[src/rtl/weight_mem_arbiter.sv]
`default_nettype none
// ============================================================================
// Module   : weight_mem_arbiter
// Purpose  : Sequencer/arbiter for the shared single-port weight memory
//            (synchronous read, 1-cycle latency). Serves the host load port,
//            the inference read port and the learning write-back port.
// Revision : 1.0 - initial release
// ----------------------------------------------------------------------------
// Ports
//   clk, rst            : clock, synchronous active-high reset
//   i_phase_infer       : 0 = host load phase, 1 = inference/learning phase
//   i_host_*            : host write request (req/addr/wdata), o_host_ack
//   i_rd_*              : inference read request (req/addr),
//                         o_rd_valid / o_rd_data
//   i_wb_*              : write-back request (req/addr/wdata), o_wb_ack
//   o_mem_we/addr/wdata : memory command, i_mem_rdata : memory read data
//   o_busy              : high whenever the sequencer is not idle
//   o_grant_id          : last granted port (0 none, 1 host, 2 rd, 3 wb)
// ============================================================================
module weight_mem_arbiter #(
  parameter int ADDR_W     = 4,
  parameter int DW         = 8,
  parameter int STARVE_LIM = 4
) (
  input  logic              clk,
  input  logic              rst,
  input  logic              i_phase_infer,
  input  logic              i_host_req,
  input  logic [ADDR_W-1:0] i_host_addr,
  input  logic [DW-1:0]     i_host_wdata,
  output logic              o_host_ack,
  input  logic              i_rd_req,
  input  logic [ADDR_W-1:0] i_rd_addr,
  output logic              o_rd_valid,
  output logic [DW-1:0]     o_rd_data,
  input  logic              i_wb_req,
  input  logic [ADDR_W-1:0] i_wb_addr,
  input  logic [DW-1:0]     i_wb_wdata,
  output logic              o_wb_ack,
  output logic              o_mem_we,
  output logic [ADDR_W-1:0] o_mem_addr,
  output logic [DW-1:0]     o_mem_wdata,
  input  logic [DW-1:0]     i_mem_rdata,
  output logic              o_busy,
  output logic [1:0]        o_grant_id
);

  localparam int                 c_cnt_w      = $clog2(STARVE_LIM + 1);
  localparam logic [c_cnt_w-1:0] c_starve_max = c_cnt_w'(STARVE_LIM);
  localparam logic [c_cnt_w-1:0] c_cnt_one    = c_cnt_w'(1);

  localparam logic [1:0] c_id_none = 2'd0;
  localparam logic [1:0] c_id_host = 2'd1;
  localparam logic [1:0] c_id_rd   = 2'd2;
  localparam logic [1:0] c_id_wb   = 2'd3;

  typedef enum logic [2:0] {
    ST_IDLE  = 3'd0,
    ST_WRITE = 3'd1,
    ST_READ  = 3'd2,
    ST_CAPT  = 3'd3,
    ST_RESP  = 3'd4
  } state_t;

  state_t               r_state;
  state_t               w_next;
  logic [1:0]           r_served;
  logic [1:0]           r_mask;
  logic [c_cnt_w-1:0]   r_starve;
  logic [1:0]           w_grant;
  logic                 w_host_el;
  logic                 w_rd_el;
  logic                 w_wb_el;
  logic                 w_hold;

  logic                 r_host_ack;
  logic                 r_wb_ack;
  logic                 r_rd_valid;
  logic [DW-1:0]        r_rd_data;
  logic                 r_mem_we;
  logic [ADDR_W-1:0]    r_mem_addr;
  logic [DW-1:0]        r_mem_wdata;
  logic                 r_busy;
  logic [1:0]           r_grant_id;

  // Eligibility and fixed-priority arbitration (host > wb > rd, with the
  // starvation override promoting rd).
  always_comb begin
    w_host_el = i_host_req & ~i_phase_infer;
    w_rd_el   = i_rd_req & i_phase_infer;
    w_wb_el   = i_wb_req & i_phase_infer;

    // In the IDLE cycle right after a response the served port's req may
    // still be falling; it is indistinguishable from a fresh request, so the
    // decision is deferred one cycle rather than letting a lower-priority
    // port slip in ahead of it purely because of the mask.
    w_hold = ((r_mask == c_id_host) & w_host_el) |
             ((r_mask == c_id_rd)   & w_rd_el)   |
             ((r_mask == c_id_wb)   & w_wb_el);

    w_grant = c_id_none;
    if ((r_state == ST_IDLE) && !w_hold) begin
      if (w_rd_el && (r_starve == c_starve_max)) begin
        w_grant = c_id_rd;
      end else if (w_host_el) begin
        w_grant = c_id_host;
      end else if (w_wb_el) begin
        w_grant = c_id_wb;
      end else if (w_rd_el) begin
        w_grant = c_id_rd;
      end
    end
  end

  // Next-state logic
  always_comb begin
    w_next = r_state;
    case (r_state)
      ST_IDLE: begin
        if (w_grant == c_id_rd) begin
          w_next = ST_READ;
        end else if (w_grant != c_id_none) begin
          w_next = ST_WRITE;
        end
      end
      ST_WRITE: w_next = ST_RESP;
      ST_READ:  w_next = ST_CAPT;
      ST_CAPT:  w_next = ST_RESP;
      ST_RESP:  w_next = ST_IDLE;
      default:  w_next = ST_IDLE;
    endcase
  end

  always_ff @(posedge clk) begin
    if (rst) begin
      r_state <= ST_IDLE;
    end else begin
      r_state <= w_next;
    end
  end

  // Registered outputs and bookkeeping
  always_ff @(posedge clk) begin
    if (rst) begin
      r_served    <= c_id_none;
      r_mask      <= c_id_none;
      r_starve    <= '0;
      r_host_ack  <= 1'b0;
      r_wb_ack    <= 1'b0;
      r_rd_valid  <= 1'b0;
      r_rd_data   <= '0;
      r_mem_we    <= 1'b0;
      r_mem_addr  <= '0;
      r_mem_wdata <= '0;
      r_busy      <= 1'b0;
      r_grant_id  <= c_id_none;
    end else begin
      r_mem_we   <= 1'b0;
      r_host_ack <= (r_state == ST_WRITE) && (r_served == c_id_host);
      r_wb_ack   <= (r_state == ST_WRITE) && (r_served == c_id_wb);
      r_rd_valid <= (r_state == ST_CAPT);
      r_busy     <= (w_next != ST_IDLE);
      // Mask is live only for the single IDLE cycle following RESP.
      r_mask     <= (r_state == ST_RESP) ? r_served : c_id_none;

      // Memory returns data during CAPT for the address driven in READ.
      if (r_state == ST_CAPT) begin
        r_rd_data <= i_mem_rdata;
      end

      case (w_grant)
        c_id_host: begin
          r_mem_we    <= 1'b1;
          r_mem_addr  <= i_host_addr;
          r_mem_wdata <= i_host_wdata;
        end
        c_id_wb: begin
          r_mem_we    <= 1'b1;
          r_mem_addr  <= i_wb_addr;
          r_mem_wdata <= i_wb_wdata;
        end
        c_id_rd: begin
          r_mem_addr  <= i_rd_addr;
        end
        default: begin
        end
      endcase

      if (w_grant != c_id_none) begin
        r_served   <= w_grant;
        r_grant_id <= w_grant;
      end

      if (!i_rd_req || (w_grant == c_id_rd)) begin
        r_starve <= '0;
      end else if ((w_grant == c_id_wb) && (r_starve != c_starve_max)) begin
        r_starve <= r_starve + c_cnt_one;
      end
    end
  end

  assign o_host_ack  = r_host_ack;
  assign o_wb_ack    = r_wb_ack;
  assign o_rd_valid  = r_rd_valid;
  assign o_rd_data   = r_rd_data;
  assign o_mem_we    = r_mem_we;
  assign o_mem_addr  = r_mem_addr;
  assign o_mem_wdata = r_mem_wdata;
  assign o_busy      = r_busy;
  assign o_grant_id  = r_grant_id;

endmodule
`default_nettype wire

[config.mk]
export PLATFORM = asap7
export DESIGN_NAME = weight_mem_arbiter
export DESIGN_NICKNAME = d
export VERILOG_FILES = /design/src/rtl/weight_mem_arbiter.sv
export SDC_FILE = /design/constraint.sdc
export NUM_CORES = 1
export LEC_CHECK = 0
export ABC_CLOCK_PERIOD_IN_PS = 543
export BUFFER_PORTS_ARGS = -buffer_cell BUFx2_ASAP7_75t_R
export CORE_MARGIN = 1
export CORE_UTILIZATION = 30
export CORNER = TC
export CTS_CLUSTER_SIZE = 8
export DETAILED_ROUTE_END_ITERATION = 6
export PLACE_DENSITY_LB_ADDON = 0.3
export SYNTH_ARGS = -nofsm -noshare
export SYNTH_HDL_FRONTEND = slang
export SYNTH_SLANG_ARGS = --single-unit
[constraint.sdc]
# times in ps, capacitances in fF
create_clock -name clk -period 543 [get_ports clk]
set_clock_uncertainty 5 [all_clocks]
set_input_delay 81.45 -clock clk [delete_from_list [all_inputs] [get_ports clk]]
set_output_delay 81.45 -clock clk [all_outputs]
set_load 0.5 [all_outputs]
==> out/qor.yml, run 1 <==
status: "complete, no violations"
wl_per_cell_um: 1.63
yosys_warnings: 1
setup_ws_ps: 250
rsz0062_at_grt: "false"
grt_max_degree: 21
synthTopCellsByCount: "39 x INVx1, 35 x DFFHQNx1, 29 x NAND2x1"
dieArea_um2: 128
clk_latency_ps: 54
clock-sinks: 35
max_freq_ghz: 3.42
synth_seq_cells: 35
place_hpwl_um: 424
synth_cell_type_count: 29
placed_area_um2: 31.9
grt_pass1_vias: 2023
cts_setup_buffers: 0
cts_hold_buf: 0
cp-end-kind: "register"
io_pins: 69
avgSynthCellArea_um2: 0.127
syn_inst: 206
period_share_pct: 53.9
clockRootBuffer: "BUFx2"
final_util_pct: 38.1
maxCapViolations: 0
synth_area_um2: 26.1
syn2layout_area_growth_pct: 24.3
drc_errors: 0
crit_arrival_ps: 337
synth.top_cell.area_share_pct: 39.1
hold_start: "i_mem_rdata[5]"
worst_slew_pin_slew_ps: 130
vias: 1963
drtPass1Iterations: 3
routed_wl_um: 550
period_needed_ps: 293
critical_path_required_ps: 587
setup_violations: 0
hold_path_end: "o_rd_data[5]"
portBuffers: 68
r2r-start: "r_state[1]"
worst-path-max-fanout: 13
n_fill_cell: 449
r2r_end: "o_mem_wdata[7]"
design_area_um2: 32.5
slew_headroom_pct: 59.4
cts.htree.levels: 2
reg2reg_slack_ps: 250
yosysTopAreaCell: "DFFHQNx1"
vias_per_cell: 5.82
hold_path_class: "input port to register"
tritoncts: "done"
finalMaxSlewViolations: 0
ctsResizeCount: 0
n_antenna_cell: 0
ys_async_sr_fraction_pct: 0
p_per_area_nw_per_um2: 5310
gp_congestion: 0.499
ys.flop_type: "DFFHQNx1"
core_area_um2: 85.3
synth_most_common_cell: "INVx1"
ant_nets: 0
gr-total-overflow: 0
grt_pass1_wl_um: 893
setup_tns_ps: 0
first_iter_violations: 57
track_usage_pct: 5.55
initial_utilization_pct: 30.6
fin_total_pwr_uw: 172
drive_gt1_share_pct: 39.0
yosysSeqAreaShare_pct: 39.1
cts_buffer_depth: 2
dp_slack_ps: 215
critPathKind: "register to register"
rr_worst_depth: 5
cts_inserted_buffers: 5
num_rows: 34
hold_depth: 2
startpoint_type: "register"
synth_nets: 248
ir_drop_mv: 1.07
die_w_um: 11.3
synth_area_leaders: "DFFHQNx1 39%, NAND2x1 9.7%, INVx1 6.5%"
die_h_um: 11.3
cellLeakagePower_nw: 25.5
hold_violations: 0
clk_pin_slew_ps: 35
nNetsFinal: 310
worst max-delay path, cell delays in order (launching register included):
cell      delay (ps)
DFFHQNx1          72
NAND3x1           32
AO31x2            36
NOR3x1            50
NAND2x2           59
AOI211x1          31
cells in the final DEF (no fill, tap or decap):
cell	count
OR5x1	1
OR4x1	8
AO31x2	1
OA211x2	13
DFFHQNx1	35
INVx3	2
AND2x4	1
NOR3x1	1
AOI211x1	8
OR3x1	5
BUFx2	74
NAND2x2	1
INVx1	39
AOI221x1	2
AND4x2	1
NAND3x1	1
AND2x2	1
OAI21x1	2
NAND2x1	29
AND4x1	11
OA21x2	8
AND3x1	2
AOI21x1	10
NOR2x1	4
NOR2x2	1
AND5x1	1
OR2x2	2
AO21x1	5
layer usage:
metal / up-vias / routed length (um) / track usage, %
M1: 819 / - / -
M2: 984 / 216 / 12.0
M3: 116 / 238 / 10.0
M4: 44 / 58 / 2.63
M5: 0 / 38 / 2.73
M6: 0 / 0 / 0
M7: - / 0 / 0
cell type report:
type / count / area, um2 / area share [%]
clock buffer: 6 / 0.437 / 1.35
clock inverter: 2 / 0.146 / 0.449
inverter: 39 / 1.71 / 5.26
multi-input combinational: 119 / 13.0 / 40.1
sequential: 35 / 10.2 / 31.4
tap: 68 / 1.98 / 6.11
timing repair buffer: 68 / 4.96 / 15.3
power breakdown:
part           internal [mW]  switching [mW]
logic                 0.0212          0.0224
clock network         0.0127          0.0266
registers             0.0849         0.00465
registers in the layout, summed over array words and instances (netlist names):
name / flops
r_mask: 2
r_starve: 3
o_mem_we: 1
o_grant_id: 2
r_state: 3
o_wb_ack: 1
o_rd_data: 8
o_busy: 1
o_mem_addr: 4
o_mem_wdata: 8
o_host_ack: 1
o_rd_valid: 1
through the flow:
step / hold WS, ps / std cells
final: 50.4 / 337
after global routing: 45.7 / 337
after CTS: 48.4 / 337
after detailed placement: 53.5 / 329
after global placement: 53.7 / 329
after floorplan: 49.9 / 206
kinds of logic (layout without fill, tap and decap cells):
group,after synthesis,in the layout,share of synthesized area [%]
and+or+nand+nor,70,70,26.1
buffers and inverters,52,115,11.1
AOI/OAI and AO/OA,49,49,23.8
DFF,35,35,39.1
how the worst max path moves through the flow:
| stage | start | to | slack (ps) | cells past startpoint |
|---|---|---|---|---|
| 2_1_floorplan | i_phase_infer | o_mem_addr[0] | 261 | 6 |
| 3_3_place_gp | i_phase_infer | r_starve[2] | 218 | 5 |
| 3_5_place_dp | i_phase_infer | r_starve[2] | 215 | 5 |
| 4_1_cts | r_state[1] | o_mem_wdata[6] | 247 | 5 |
| 5_1_grt | r_state[1] | o_mem_wdata[2] | 235 | 5 |
| 6_report | r_state[1] | o_mem_wdata[7] | 250 | 5 |
Note: power is estimated with default switching activity, not from simulation.
==> inputs of run 2 (changes only) <==
--- a/config.mk
+++ b/config.mk
@@ -5,7 +5,8 @@
 export SDC_FILE = /design/constraint.sdc
 export NUM_CORES = 1
 export LEC_CHECK = 0
-export ABC_CLOCK_PERIOD_IN_PS = 543
+export ABC_AREA = 1
+export ABC_CLOCK_PERIOD_IN_PS = 250
 export BUFFER_PORTS_ARGS = -buffer_cell BUFx2_ASAP7_75t_R
 export CORE_MARGIN = 1
 export CORE_UTILIZATION = 30
==> constraint.sdc (replaced) <==
# times in ps, capacitances in fF
create_clock -name clk -period 250 [get_ports clk]
set_clock_uncertainty 5 [all_clocks]
set_input_delay 37.5 -clock clk [delete_from_list [all_inputs] [get_ports clk]]
set_output_delay 37.5 -clock clk [all_outputs]
set_load 0.5 [all_outputs]
==> run 2 against run 1 <==
Compared with the run above:
- the flow now finishes with violations (setup timing)
- sequential share of layout area decreased by 4.5 points
- synthesized area increased by 6.8%
- register-to-register slack got worse by 260 ps
- flip-flop and latch count unchanged
- die area increased by 5.5%
- via count increased by 12%
- design area increased by 17%
- cell count increased by 19%
- largest power group unchanged
==> out/qor.yml, run 2 <==
cp-end-kind: "register"
gr-total-overflow: 0  # unchanged
setup_violations: 7  # +7
cpMaxStageDelayCell: "DFFHQNx1"
place_hpwl_um: 481  # +14%
first_iter_violations: 15  # -74%
whs_ps: 2.10  # -48.2 ps
slew_headroom_pct: 78.5  # +19 points
max_freq_ghz: 3.86  # +13%
crit_buf_inv: 1  # +1
ant_nets: 0  # unchanged
vias: 2201  # +12%
grt_pass1_wl_um: 962  # +7.7%
initial_utilization_pct: 30.7  # +0.064 points
maxCapViolations: 0  # unchanged
cts_inserted_buffers: 5  # unchanged
vias_per_cell: 5.50  # -5.5%
clk_latency_ps: 52  # about the same
synth_area_leaders: "DFFHQNx1 37%, INVx1 7.7%, AOI21x1 7.1%"
placed_area_um2: 36.5  # +14%
cts.htree.levels: 2  # unchanged
synth_most_common_cell: "INVx1"
clockRootBuffer: "BUFx2"
synth_cell_type_count: 26  # -10%
synthTopCellsByCount: "49 x INVx1, 35 x DFFHQNx1, 18 x NOR2x1"
dr_wl_m3_um: 266  # +12%
cellLeakagePower_nw: 32.9  # +29%
track_usage_pct: 5.54  # -0.012 points
dieArea_um2: 135  # +5.5%
crit_arrival_ps: 293  # -44 ps
routed_wl_um: 592  # +7.6%
finalMaxSlewViolations: 0  # unchanged
violations: "setup timing"
tritoncts: "done"
wl_per_cell_um: 1.48  # -9.3%
core_area_um2: 90.8  # +6.5%
startpoint_type: "register"
hold_path_class: "input port to register"
worst_slew_pin_slew_ps: 68.8  # -61.2 ps
design_area_um2: 37.8  # +17%
setup_ws_ps: -8.82  # -259 ps
status: "finished, violations left"
drive_gt1_share_pct: 43.3  # +4.3 points
drtPass1Iterations: 5  # +2
rsz0062_at_grt: "true"
wl_m2_um: 234  # +8.3%
worst-path-max-fanout: 5  # -8
nNetsFinal: 371  # +20%
dp_slack_ps: -14.1  # -229 ps
portBuffers: 68  # unchanged
clock-sinks: 35  # unchanged
layout_common_cells: "77 x BUFx2, 48 x INVx1, 35 x DFFHQNx1"
cp_slowest_stage_delay_ps: 62  # -10 ps
die_h_um: 11.6  # +2.7%
yosysTopAreaCell: "DFFHQNx1"
period_needed_ps: 259  # -33.8 ps
period_share_pct: 104  # +50 points
path_cells: "BUFx3 -> NOR2x1 -> NAND2x1 -> NAND2x1 -> NOR2x1 -> NAND2x2 -> NOR2x1 -> NAND3x1 -> AOI21x1"
synth.top_cell.area_share_pct: 36.6  # -2.5 points
yosysSeqAreaShare_pct: 36.6  # -2.5 points
layout_commonest_cell: "BUFx2"
cts_buffer_depth: 2  # unchanged
ys.flop_type: "DFFHQNx1"
hold_violations: 0  # unchanged
grt_pass1_vias: 2223  # +9.9%
grt_max_degree: 26  # +24%
clk_pin_slew_ps: 33  # about the same
cp_top_family: "simple AND/OR/NAND/NOR gates"
synth_seq_cells: 35  # unchanged
drc_errors: 0  # unchanged
num_rows: 35  # +2.9%
syn2layout_area_growth_pct: 35.7
io_pins: 69  # unchanged
avgSynthCellArea_um2: 0.121  # -4.8%
n_antenna_cell: 0  # unchanged
critPathKind: "register to register"
die_w_um: 11.6  # +2.7%
synth_nets: 273  # +10%
syn_inst: 231  # +12%
ir_drop_mv: 2.63  # +140%
ys_async_sr_fraction_pct: 0  # unchanged
critical_path_required_ps: 284  # -304 ps
yosys_warnings: 1  # unchanged
wl_m4_um: 51  # -12%
p_per_area_nw_per_um2: 11500  # +120%
gp_congestion: 0.519  # +4.1%
critical_path.most_common_cell: "NOR2x1"
synth_area_um2: 27.9  # +6.8%
==> run 2: cell count changes in the layout (fill, tap and decap cells not counted), sizes merged, moves of 8 or more <==
cell and delta:
OR4 -8, NOR2 +19, AND4 -12, NAND2 -11, AO21 +11, OAI21 +9, BUF +29, AOI211 -8
INV +12
==> run 2: through the flow <==
| stage | power (mW) | instances | util, % | setup TNS, ps |
|---|---|---|---|---|
| 3_5_place_dp | 0.338 | 385 | 40.1 | -152 |
| 2_1_floorplan | 0.292 | 231 | - | -150 |
| 6_report | 0.436 | 400 | 41.7 | -46.8 |
| 3_3_place_gp | 0.337 | 385 | 40.1 | -126 |
| 5_1_grt | 0.452 | 400 | 41.7 | -194 |
| 4_1_cts | 0.440 | 400 | 41.7 | -51.6 |
==> run 2: cell type report <==
class,count,area [um2]
Multi-Input combinational cell,139,15.0
Clock buffer,7,0.685
Fill cell,490,53.0
Tap cell,70,2.04
Sequential cell,35,10.2
Clock inverter,1,0.0729
Inverter,52,2.35
Timing Repair Buffer,96,7.52
==> run 2: path summary, 6_finish.rpt <==
path	startpoint	end	slack, ps	depth (start not counted)
setup / recovery	r_mask[0]	r_starve[1]	-9	9
hold / removal	rst	o_mem_we	2	2
setup reg to reg	r_mask[0]	r_starve[1]	-9	9
hold reg to reg	o_mem_wdata[3]	o_mem_wdata[3]	46	1
==> run 2: logic make-up (layout without fill, tap and decap cells) <==
kind of cell           Yosys count  after routing  synth area share [%]
AND/OR/NAND/NOR                 75             76                  28.4
flip-flops                      35             35                  36.6
buffers and inverters           58            156                  10.3
XOR/XNOR                         3              3                  1.73
AO/OA/AOI/OAI                   60             60                  23.0
==> run 2: routing by layer <==
metal	global-route usage (%)	part of all wire, %	up-vias
M1	-	-	933
M2	11.8	40	1116
M3	10.6	45	109
M4	2.48	8.6	43
M5	2.27	6.6	0
M6	0	0	0
M7	0	0	-
==> run 2: where the power goes <==
part | internal, mW | leakage, nW | switching, mW | total [mW]
registers | 0.187 | 7.80 | 0.00673 | 0.194
clock network | 0.0460 | 0.861 | 0.0577 | 0.104
logic | 0.0649 | 24.2 | 0.0736 | 0.139
==> run 2: worst register-to-register path, stage by stage, from the launching register on <==
cell	delay (ps)
DFFHQNx1	62
BUFx3	26
NOR2x1	16
NAND2x1	17
NAND2x1	12
NOR2x1	21
NAND2x2	17
NOR2x1	35
NAND3x1	18
AOI21x1	15
==> run 2: timing repair <==
action,CTS,global route
pin swaps,6,3
resized for setup,2,0
hold buffers,4,0
cloned,1,0
endpoints found under the hold margin,4,0
setup buffers,2,0
endpoints found under the setup margin,17,18
==> inputs of run 3 (changes only) <==
--- a/config.mk
+++ b/config.mk
@@ -8,12 +8,13 @@
 export ABC_AREA = 1
 export ABC_CLOCK_PERIOD_IN_PS = 250
 export BUFFER_PORTS_ARGS = -buffer_cell BUFx2_ASAP7_75t_R
-export CORE_MARGIN = 1
+export CORE_MARGIN = 0.5
 export CORE_UTILIZATION = 30
 export CORNER = TC
 export CTS_CLUSTER_SIZE = 8
 export DETAILED_ROUTE_END_ITERATION = 6
 export PLACE_DENSITY_LB_ADDON = 0.3
+export REMOVE_ABC_BUFFERS = 1
 export SYNTH_ARGS = -nofsm -noshare
 export SYNTH_HDL_FRONTEND = slang
 export SYNTH_SLANG_ARGS = --single-unit
==> run 3 against run 2 <==
Compared with the run above:
- the flow still finishes with violations (setup timing)
- maximum frequency increased by 2.0%
- routed wire length decreased by 3.9%
- cell count increased by 0.25%
- global-route usage increased by 0.96 points
- setup slack improved by 5.1 ps
- non-clock buffer count increased by 1
- first-iteration DRC count increased by 87%
- power increased by 7.2%
- combinational power increased by 4%
- critical endpoint is now o_mem_addr[0]
- highest routed layer unchanged
- design area increased by 2.1%
- sequential share of layout area decreased by 0.55 points
- register-to-register slack improved by 5 ps
==> out/qor.yml, run 3 (synthesis gave the netlist of run 2 again) <==
vias_per_cell: 5.50  # about the same
clk_latency_ps: 53  # about the same
slew_headroom_pct: 78.8  # +0.31 points
maxCapViolations: 0  # unchanged
worst_slew_pin_slew_ps: 67.9  # -0.978 ps
hold_violations: 0  # unchanged
grt_pass1_vias: 2246  # +1.0%
cellLeakagePower_nw: 34.0  # +3.3%
startpoint_type: "register"
die_h_um: 10.6  # -8.6%
ir_drop_mv: 2.66  # +1.4%
clk_pin_slew_ps: 34  # about the same
syn2layout_area_growth_pct: 38.5
n_antenna_cell: 0  # unchanged
cts.htree.levels: 2  # unchanged
gr-total-overflow: 0  # unchanged
crit_arrival_ps: 289  # -3 ps
tritoncts: "done"
drtPass1Iterations: 3  # -2
grt_max_degree: 23  # -12%
critPathKind: "register to register"
grt_pass1_wl_um: 937  # -2.6%
p_per_area_nw_per_um2: 12100  # +5.0%
ant_nets: 0  # unchanged
drc_errors: 0  # unchanged
worst-path-max-fanout: 5  # unchanged
routed_wl_um: 569  # -3.9%
layout_commonest_cell: "BUFx2"
clock-sinks: 35  # unchanged
hold_path_class: "input port to register"
dr.max_layer_used: "M5"
core_area_um2: 90.3  # -0.56%
rsz0062_at_grt: "true"
nNetsFinal: 372  # +0.27%
cp-end-kind: "register"
die_w_um: 10.6  # -8.6%
drive_gt1_share_pct: 45.0  # +1.7 points
layout_common_cells: "77 x BUFx2, 48 x INVx1, 35 x DFFHQNx1"
first_iter_violations: 28  # +13
dieArea_um2: 113  # -16%
place_hpwl_um: 453  # -6.0%
final_util_pct: 42.8  # +1.1 points
final_cells: 401  # +0.25%
io_pins: 69  # unchanged
period_needed_ps: 254  # -5.13 ps
cts_buffer_depth: 2  # unchanged
status: "finished, violations left"
wl_m4_um: 34  # -33%
track_usage_pct: 6.50  # +0.96 points
whs_ps: 3.49  # +1.39 ps
initial_utilization_pct: 30.9  # +0.17 points
setup_ws_ps: -3.69  # +5.13 ps
violations: "setup timing"
finalMaxSlewViolations: 0  # unchanged
critical_path_required_ps: 286  # +2 ps
num_rows: 35  # unchanged
max_freq_ghz: 3.94  # +2.0%
dr_wl_m3_um: 288  # +8.3%
clockRootBuffer: "BUFx2"
setup_tns_ps: -12.8  # +34.0 ps
gp_congestion: 0.513  # -1.2%
dp_cells: 384  # -0.26%
portBuffers: 68  # unchanged
wl_per_cell_um: 1.42  # -4.1%
period_share_pct: 101  # -2.1 points
wl_m2_um: 223  # -4.7%
setup_violations: 4  # -3
vias: 2207  # +0.27%
cts_inserted_buffers: 5  # unchanged
run 3: changes by cell type in the layout (fill, tap and decap cells not counted), moves of 2 or more:
cell     delta
NAND2x1     -3
BUFx6f      +2
BUFx10      +2
NAND2x2     +3
run 3: power by group:
part	internal (mW)	switching (mW)
combinational	0.0682	0.0764
clock	0.0704	0.0584
sequential	0.187	0.00670
total	0.326	0.141
run 3: critical path: stages, from the launching register on:
cell and delay (ps):
DFFHQNx1 61, BUFx3 26, NAND2x2 10, NOR2x1 12
NOR2x1 20, NAND2x2 25, NOR2x2 19, BUFx6f 24
AOI21x1 14, NOR2x1 14, AOI21x1 12
run 3: what timing repair did:
item	CTS	global route
setup buffers	4	0
gates cloned	1	0
endpoints found under the setup margin	11	18
resized for setup	4	8
hold endpoints to repair	4	0
hold buffers	4	0
pin swaps	12	12
run 3: path summary, 6_finish.rpt:
check / endpoint / from / cells past startpoint / slack, ps
worst min register to register: o_mem_wdata[2] / o_mem_wdata[2] / 1 / 47
worst min-delay path: o_mem_we / rst / 2 / 3
worst max register to register: o_mem_addr[0] / r_mask[0] / 10 / -4
worst max-delay path: o_mem_addr[0] / r_mask[0] / 10 / -4
run 3: final cells by class:
class | instances | area, um2
fillers | 508 | 51.7
multi-input cells | 139 | 15.3
flip-flops and latches | 35 | 10.2
repair buffers | 97 | 7.73
inverters | 52 | 2.35
well taps | 70 | 2.04
clock buffers | 8 | 0.977
run 3: through the flow:
step                instance area [um2]  setup slack [ps]  total power [mW]
global route                       38.6             -15.4             0.482
floorplan                          27.4             -45.0             0.288
detailed placement                 36.2             -12.1             0.335
finish                             38.6             -3.69             0.467
CTS                                38.3             -5.26             0.466
global placement                   36.2             -11.4             0.334
run 3: metal layers:
metal / GRT usage [%] / up-vias
M1: - / 934
M2: 13.6 / 1134
M3: 14.0 / 96
M4: 1.92 / 43
M5: 1.91 / 0
M6: 0 / 0
M7: 0 / -
